**config.mk**
```make
export PLATFORM = asap7
export DESIGN_NAME = fifo_syn_param
export DESIGN_NICKNAME = d
export VERILOG_FILES = /design/src/rtl/fifo_syn_param.sv
export SDC_FILE = /design/constraint.sdc
export NUM_CORES = 1
export LEC_CHECK = 0
export ABC_CLOCK_PERIOD_IN_PS = 500
export BUFFER_PORTS_ARGS = -buffer_cell BUFx2_ASAP7_75t_R
export CORE_UTILIZATION = 65
export CORNER = BC
export DETAILED_ROUTE_END_ITERATION = 16
export PLACE_DENSITY = 0.85
export RECOVER_POWER = 50
export SYNTH_ARGS = -nofsm -noshare
export SYNTH_HDL_FRONTEND = slang
export SYNTH_SLANG_ARGS = --single-unit
```
**constraint.sdc**
```tcl
# times in ps, capacitances in fF
create_clock -name clk -period 500 [get_ports clk]
set_input_delay 25 -clock clk [delete_from_list [all_inputs] [get_ports clk]]
set_output_delay 25 -clock clk [all_outputs]
set_load 1 [all_outputs]
```
**src/rtl/fifo_syn_param.sv**
```systemverilog
// rtl/fifo_syn_param.sv - parametrised single-clock FIFO with level flags, show-ahead and sticky errors
module fifo_syn_param #(
  parameter int WIDTH      = 8,
  parameter int ADDR_W     = 4,
  parameter int AF_LEVEL   = 12,
  parameter int AE_LEVEL   = 2,
  parameter int SHOW_AHEAD = 0
) (
  input  logic              clk,
  input  logic              rst,
  input  logic              clr,
  input  logic              wr,
  input  logic [WIDTH-1:0]  data,
  input  logic              rd,
  output logic [WIDTH-1:0]  q,
  output logic              full,
  output logic              empty,
  output logic              almost_full,
  output logic              almost_empty,
  output logic [ADDR_W:0]   usedw,
  output logic              overflow,
  output logic              underflow
);

  localparam int DEPTH = 1 << ADDR_W;
  localparam logic [ADDR_W:0] DEPTH_V = (ADDR_W+1)'(DEPTH);
  localparam logic [ADDR_W:0] AF_V    = (ADDR_W+1)'(AF_LEVEL);
  localparam logic [ADDR_W:0] AE_V    = (ADDR_W+1)'(AE_LEVEL);
  localparam logic [ADDR_W:0] ONE     = (ADDR_W+1)'(1);

  logic [WIDTH-1:0]  mem [DEPTH];
  logic [ADDR_W:0]   wr_ptr;
  logic [ADDR_W:0]   rd_ptr;
  logic              wr_acc;
  logic              rd_acc;

  // The extra pointer bit distinguishes full from empty, so all DEPTH entries are usable.
  assign usedw        = wr_ptr - rd_ptr;
  assign full         = (usedw == DEPTH_V);
  assign empty        = (usedw == '0);
  assign almost_full  = (usedw >= AF_V);
  assign almost_empty = (usedw <= AE_V);

  // A write into a full FIFO is allowed when a read frees the head in the same cycle.
  assign wr_acc = wr & (~full | rd);
  assign rd_acc = rd & ~empty;

  // Storage array; deliberately not reset, writes suppressed while clearing.
  always_ff @(posedge clk) begin
    if (wr_acc && !clr && !rst)
      mem[wr_ptr[ADDR_W-1:0]] <= data;
  end

  // Pointer and sticky error state; clr wins over any request in the same cycle.
  always_ff @(posedge clk or posedge rst) begin
    if (rst) begin
      wr_ptr    <= '0;
      rd_ptr    <= '0;
      overflow  <= 1'b0;
      underflow <= 1'b0;
    end else if (clr) begin
      wr_ptr    <= '0;
      rd_ptr    <= '0;
      overflow  <= 1'b0;
      underflow <= 1'b0;
    end else begin
      if (wr_acc) wr_ptr <= wr_ptr + ONE;
      if (rd_acc) rd_ptr <= rd_ptr + ONE;
      if (wr && !wr_acc) overflow  <= 1'b1;
      if (rd && !rd_acc) underflow <= 1'b1;
    end
  end

  generate
    if (SHOW_AHEAD != 0) begin : g_show_ahead
      // Head word is presented directly; zero while nothing is stored.
      always_comb begin
        q = '0;
        if (!empty) q = mem[rd_ptr[ADDR_W-1:0]];
      end
    end else begin : g_registered
      logic [WIDTH-1:0] q_reg;
      // Registered read; the nonblocking read returns the old word on an aliased full-FIFO write.
      always_ff @(posedge clk or posedge rst) begin
        if (rst)         q_reg <= '0;
        else if (clr)    q_reg <= '0;
        else if (rd_acc) q_reg <= mem[rd_ptr[ADDR_W-1:0]];
      end
      assign q = q_reg;
    end
  endgenerate

endmodule
```
==> flow_metrics.env, run 1 <==
export IMPL_dieHeight_um=15.07
export IMPL_total_leakage_power_nw=76.40
export IMPL_final_hold_worst_slack_ps=3.678
export IMPL_period_share_pct=81.14
export IMPL_design_portCount=32
export IMPL_crit_path_start_kind="flop"
export IMPL_grt_max_degree=63
export IMPL_post_drt_via_cell_ratio=7.760
export IMPL_synth_area_top_cells="DFFHQNx1_ASAP7_75t_R (34%), NAND2x1_ASAP7_75t_R (10%), OA211x2_ASAP7_75t_R (7.5%)"
export IMPL_maxSlewViolCount=0
export IMPL_syn_cell_area_um2=111.1
export IMPL_worstSkewPairLatency_ps=62
export IMPL_finalNetCount=893
export IMPL_grt_total_usage_pct=12.05
export IMPL_finalCriticalPeriod_ps=405.7
export IMPL_synth_largest_type_area_fraction_pct=33.59
export IMPL_timing_critical_path_required_ps=552
export IMPL_cap_violations=0
export IMPL_yosysTopAreaCell="DFFHQNx1_ASAP7_75t_R"
export IMPL_critical_path_endpoint_type="flop"
export IMPL_sequential_fraction_of_the_synthesis_area_pct=40.41
export IMPL_start_util_pct=65.88
export IMPL_outcome="finished clean"
export IMPL_timing_setup_tns_ps=0
export IMPL_portBuffers=31
export IMPL_cts_root_buf="BUFx4_ASAP7_75t_R"
export IMPL_worst_margin_slew_ps=192.0
export IMPL_criticalPathCategory="reg2reg"
export IMPL_post_cts_setup_buffers=0
export IMPL_yosys_cell_types_count=37
export IMPL_core_area_um2=168.7
export IMPL_grt_setup_unrepaired="false"
export IMPL_cts_htree_levels=4
export IMPL_cts_tree="done"
export IMPL_path_max_fanout=54
export IMPL_antenna_cells=0
export IMPL_global_route_wire_length_before_repair_mm=3.476
export IMPL_critPathArrivalTime_ps=458
export IMPL_routed_wl_mm=2.194
export IMPL_final_setup_viol_count=0
export IMPL_dr_vias=7667
export IMPL_syn_to_final_growth_pct=4.107
export IMPL_clock_path_buffers=2
export IMPL_timing_slew_headroom_pct=39.99
export IMPL_synth_most_common_cell="NAND2x1_ASAP7_75t_R"
export IMPL_timing_hold_worst_class="in2reg"
export IMPL_clk_pin_slew_ps=12
export IMPL_cts_buffers_inserted=17
export IMPL_number_of_global_route_vias_before_repair=6828
export IMPL_synth_top_flop_cell="DFFHQNx1_ASAP7_75t_R"
export IMPL_dp_final_hpwl_mm=1.515
export IMPL_tritoncts_num_sinks=148
export IMPL_yosys_warnings=1
export IMPL_synth_avg_cell_area_um2=0.1288
export IMPL_die_x_um=15.07
export IMPL_power_density_over_cell_area_mw_per_mm2=10730
export IMPL_grt_overflow=0
export IMPL_worst_ir_drop_vdd_mv=3.288
export IMPL_post_cts_resize_count=0
export IMPL_max_freq_mhz=2465
export IMPL_number_of_drc_markers_in_iteration_0=185
export IMPL_drt_pre_antenna_iters=6
export IMPL_fp_row_count=48
export IMPL_drive_above_1_share_pct=33.63
export IMPL_gp_routability_congestion=0.6303
export IMPL_synth_seq_cells=148
export IMPL_synth_cells=863
export IMPL_post_detailed_route_wirelength_per_cell_um=2.221
export IMPL_final_setup_skew_ps=3.813
export IMPL_synth_async_sr_flop_share_pct=13.51
export IMPL_synth_commonest_cells="NAND2x1_ASAP7_75t_R (132), DFFHQNx1_ASAP7_75t_R (128), INVx1_ASAP7_75t_R (97)"
export IMPL_antenna_violating_nets_post_route=0
export IMPL_largest_register_ffs=128
export IMPL_ctsHoldBuffers=13
export IMPL_drcViolationCount=0
export IMPL_die_area_um2=227.2
export IMPL_fin_hold_viols=0
[cell type report]
class | instances | area (um^2)
multi-input combinational | 543 | 54.14
fill | 798 | 52.98
sequential | 148 | 44.91
inverter | 101 | 4.505
clock buffer | 24 | 4.330
timing repair buffer | 48 | 3.543
tap | 96 | 2.799
tie | 20 | 0.8748
clock inverter | 8 | 0.5832
[placed cells by master (no fill, tap or decap), drive strengths merged]
cell / n
NAND2: 134
DFFHQN: 128
INV: 109
AO21: 93
BUF: 72
OA211: 71
OA21: 67
AND3: 47
AOI21: 35
AND2: 25
DFFASRHQN: 20
TIEHI: 20
OR3: 18
OR5: 9
OR2: 8
NOR2: 6
XNOR2: 6
AND4: 5
OAI21: 5
AO221: 4
OR4: 4
XOR2: 2
NAND3: 1
OA33: 1
NOR3: 1
FA: 1
[through the flow]
stage | utilization (%) | total power, mW | setup WS, ps | cells | instance area, um^2
after detailed placement | 65.18 | 0.8340 | 107.2 | 943 | 109.9
after CTS | 68.65 | 1.241 | 106.9 | 988 | 115.8
after global placement | 65.18 | 0.8295 | 111.4 | 943 | 109.9
final | 68.59 | 1.241 | 94.32 | 988 | 115.7
after global routing | 68.59 | 1.270 | 87.79 | 988 | 115.7
after floorplan | - | 0.7989 | 169.7 | 882 | 111.9
[where the power goes]
part           total, mW  internal [mW]  leakage (nW)  switching, mW
clock network      0.416          0.242          4.40          0.174
logic              0.306          0.146          52.5          0.160
registers          0.519          0.494          19.5         0.0244
[cell families (layout without fill, tap and decap cells)]
| family | after synthesis | in the layout | synth area share (%) |
|---|---|---|---|
| other | 1 | 20 | 0.03936 |
| xor gates and xnor gates | 8 | 8 | 1.168 |
| buffers and inverters | 171 | 181 | 10.77 |
| AOI/OAI and AO/OA | 276 | 276 | 26.26 |
| DFF | 148 | 148 | 40.41 |
| adders and majority gates | 1 | 1 | 0.1837 |
| and+or+nand+nor | 258 | 258 | 21.17 |
[routing by layer]
| metal | part of all wire [%] | vias up | track usage, % | wire [um] |
|---|---|---|---|---|
| M1 | - | 2907 | - | - |
| M2 | 35 | 4151 | 27.84 | 757 |
| M3 | 50 | 561 | 24.65 | 1104 |
| M4 | 13 | 46 | 3.376 | 286 |
| M5 | 2.1 | 2 | 2.699 | 45 |
| M6 | 0 | 0 | 0 | 0 |
| M7 | 0 | - | 0 | 0 |
[worst paths after layout]
kind,start,endpoint,slack (ps),cells after the start
worst max-delay path,rd_ptr[0],mem[3][0],94,10
worst max register to register,rd_ptr[0],mem[3][0],94,10
max in group asynchronous,rst,q[5],468,3
worst min-delay path,rd,underflow,4,4
worst min register to register,mem[10][7],mem[10][7],46,2
min in group asynchronous,rst,overflow,8,3
[critical path, stage by stage, from the launching register on]
cell and delay (ps):
DFFASRHQNx1_ASAP7_75t_R 52, INVx5_ASAP7_75t_R 31, NAND2x1_ASAP7_75t_R 16, FAx1_ASAP7_75t_R 37, XNOR2x1_ASAP7_75t_R 23, XNOR2x2_ASAP7_75t_R 33
OR3x1_ASAP7_75t_R 26, AO21x1_ASAP7_75t_R 22, OA211x2_ASAP7_75t_R 56, NAND2x1_ASAP7_75t_R 51, AO21x2_ASAP7_75t_R 25
No activity file was read; power rests on OpenSTA's default activity.
==> run 2, diff against run 1 <==
--- a/config.mk
+++ b/config.mk
@@ -5,12 +5,12 @@
 export SDC_FILE = /design/constraint.sdc
 export NUM_CORES = 1
 export LEC_CHECK = 0
-export ABC_CLOCK_PERIOD_IN_PS = 500
+export ABC_CLOCK_PERIOD_IN_PS = 407
 export BUFFER_PORTS_ARGS = -buffer_cell BUFx2_ASAP7_75t_R
-export CORE_UTILIZATION = 65
+export CORE_UTILIZATION = 62
 export CORNER = BC
 export DETAILED_ROUTE_END_ITERATION = 16
-export PLACE_DENSITY = 0.85
+export PLACE_DENSITY = 0.82
 export RECOVER_POWER = 50
 export SYNTH_ARGS = -nofsm -noshare
 export SYNTH_HDL_FRONTEND = slang
==> constraint.sdc (replaced) <==
# times in ps, capacitances in fF
create_clock -name clk -period 407 [get_ports clk]
set_input_delay 20.35 -clock clk [delete_from_list [all_inputs] [get_ports clk]]
set_output_delay 20.35 -clock clk [all_outputs]
set_load 1 [all_outputs]
==> flow_metrics.env, run 2 (same netlist as run 1, synthesis figures left out) <==
export IMPL_outcome="finished clean"
export IMPL_rrSetupSlack_ps=23
export IMPL_m2Wirelength_um=776
export IMPL_switching_power_mw=0.4458
export IMPL_fin_hold_viols=0
export IMPL_grt_total_usage_pct=11.73
export IMPL_final_setup_viol_count=0
export IMPL_largest_register_ffs=128
export IMPL_post_cts_setup_buffers=0
export IMPL_top_layer="M6"
export IMPL_period_share_pct=94.45
export IMPL_detailroute_wirelength_m3_mm=1.125
export IMPL_timing_critical_path_slowest_cell_delay_ps=56
export IMPL_critPathArrivalTime_ps=437
export IMPL_antenna_cells=0
export IMPL_worst_ir_drop_vdd_mv=4.917
export IMPL_syn_to_final_growth_pct=5.052
export IMPL_cap_violations=0
export IMPL_timing_hold_worst_endpoint="wr_ptr[1]"
export IMPL_p_sw_share_pct=28.41
export IMPL_crit_path_start_kind="flop"
export IMPL_fillers=870
export IMPL_finalCriticalPeriod_ps=384.4
export IMPL_die_area_um2=236.8
export IMPL_criticalPathCategory="reg2reg"
export IMPL_post_cts_resize_count=0
export IMPL_design_portCount=32
export IMPL_most_common_layout_cells="NAND2x1_ASAP7_75t_R (132), DFFHQNx1_ASAP7_75t_R (128), INVx1_ASAP7_75t_R (98)"
export IMPL_timing_hold_worst_class="in2reg"
export IMPL_critical_path_buf_inv_count=2
export IMPL_finalNetCount=901
export IMPL_dieHeight_um=15.39
export IMPL_timing_slew_headroom_pct=55.55
export IMPL_clk_pin_slew_ps=11
export IMPL_worst_hold_path_num_cells=5
export IMPL_tritoncts_num_sinks=148
export IMPL_r2r_end="mem[3][0]"
export IMPL_drt_pre_antenna_iters=6
export IMPL_cts_root_buf="BUFx4_ASAP7_75t_R"
export IMPL_grt_overflow=0
export IMPL_clock_path_buffers=2
export IMPL_portBuffers=31
export IMPL_number_of_global_route_vias_before_repair=6893
export IMPL_cp_top_family="compound AO/OA/AOI/OAI gates"
export IMPL_path_max_fanout=36
export IMPL_numPlacedInstances=951
export IMPL_critical_path_endpoint_type="flop"
export IMPL_dr_vias=7732
export IMPL_timing_critical_path_required_ps=460
export IMPL_number_of_drc_markers_in_iteration_0=289
export IMPL_seq_power_share_pct=40.6
export IMPL_layout_cells_most_common="NAND2x1_ASAP7_75t_R"
export IMPL_timing_setup_tns_ps=0
export IMPL_p_clk_share_pct=35.0
export IMPL_post_layout_total_power_mw=1.569
export IMPL_worstSkewPairLatency_ps=63
export IMPL_cts_tree="done"
export IMPL_combinationalPowerShare_pct=24.4
export IMPL_worst_margin_slew_ps=142.2
export IMPL_depth_of_the_worst_register_to_register_path=10
export IMPL_grt_max_degree=63
export IMPL_power_density_over_cell_area_mw_per_mm2=13450
export IMPL_regToRegStartpoint="wr_ptr[1]"
export IMPL_global_route_wire_length_before_repair_mm=3.467
export IMPL_start_util_pct=62.97
export IMPL_ctsHoldBuffers=15
export IMPL_die_x_um=15.39
export IMPL_final_setup_skew_ps=4.542
export IMPL_gp_routability_congestion=0.5890
export IMPL_grt_setup_unrepaired="false"
export IMPL_maxSlewViolCount=0
export IMPL_cp_slowest_cell="OA211x2_ASAP7_75t_R"
export IMPL_dp_final_hpwl_mm=1.532
export IMPL_m4_length_um=273
export IMPL_total_leakage_power_nw=77.56
export IMPL_hp_start="clr"
export IMPL_power_internal_mw=1.124
export IMPL_post_detailed_route_wirelength_per_cell_um=2.228
export IMPL_stdcell_count=996
export IMPL_core_area_um2=176.5
export IMPL_max_freq_mhz=2601
export IMPL_cts_buffers_inserted=17
export IMPL_critical_path_cell_chain="BUFx2 > INVx1 > FAx1 > XNOR2x1 > XNOR2x2 > OR3x1 > AO21x1 > OA211x2 > NAND2x1 > AO21x2"
export IMPL_fp_row_count=49
export IMPL_antenna_violating_nets_post_route=0
export IMPL_drive_above_1_share_pct=34.08
export IMPL_routed_wl_mm=2.219
export IMPL_post_drt_via_cell_ratio=7.763
export IMPL_drcViolationCount=0
export IMPL_cts_htree_levels=4
export IMPL_worstSetupPathDepth=10
-- run 2: changes by cell type in the layout (fill, tap and decap cells not counted), moves of 2 or more --
cell,delta
BUFx2_ASAP7_75t_R,+2
BUFx3_ASAP7_75t_R,+6
BUFx4f_ASAP7_75t_R,-2
INVx3_ASAP7_75t_R,-4
INVx5_ASAP7_75t_R,+2
-- run 2: worst max path at each step --
stage / start / endpoint / slack, ps
after detailed placement: rd_ptr[0] / mem[2][1] / 30
final: wr_ptr[1] / mem[3][0] / 23
after global placement: rd_ptr[0] / mem[3][6] / 37
after floorplan: rd_ptr[0] / mem[2][0] / 77
after global routing: wr_ptr[1] / mem[3][0] / 17
after CTS: rd_ptr[0] / mem[3][0] / 33
-- run 2: metal layers --
metal  vias to the layer above  GRT usage, %
M7                           -             0
M6                           0             0
M5                           2         2.698
M4                          52         2.732
M3                         539         23.94
M2                        4219         27.65
M1                        2920             -
-- run 2: cell type report --
type	count	area (um^2)	share of cell area [%]
multi-input combinational	543	54.08	46.33
sequential	148	44.91	38.47
clock buffer	24	4.768	4.084
inverter	101	4.534	3.885
timing repair buffer	56	4.214	3.610
tap	98	2.858	2.448
tie	20	0.8748	0.7494
clock inverter	6	0.4957	0.4247
-- run 2: tightest hold or removal path, delay by kind of cell --
family                 cells  cell delay [ps]
buffers and inverters      3               37
AND/OR/NAND/NOR            1               13
AO/OA/AOI/OAI              1                5
-- run 2: metrics by stage --
stage          worst slack (ps)  hold slack, ps  util [%]  instance area [um^2]
2_1_floorplan             76.72           23.93         -                 111.9
3_3_place_gp              36.57           43.44     62.63                 110.5
3_5_place_dp              29.93           43.39     62.63                 110.5
4_1_cts                   33.11           1.678     66.23                 116.9
5_1_grt                   17.03         0.07422     66.15                 116.7
6_report                  22.58           1.691     66.15                 116.7
-- run 2: power by group through the flow --
stage                     clock network [mW]  registers (mW)  logic [mW]
after floorplan                            0           0.648       0.333
final                                  0.550           0.637       0.382
after global routing                   0.568           0.639       0.397
after CTS                              0.550           0.637       0.380
after global placement                     0           0.653       0.372
after detailed placement                   0           0.653       0.376
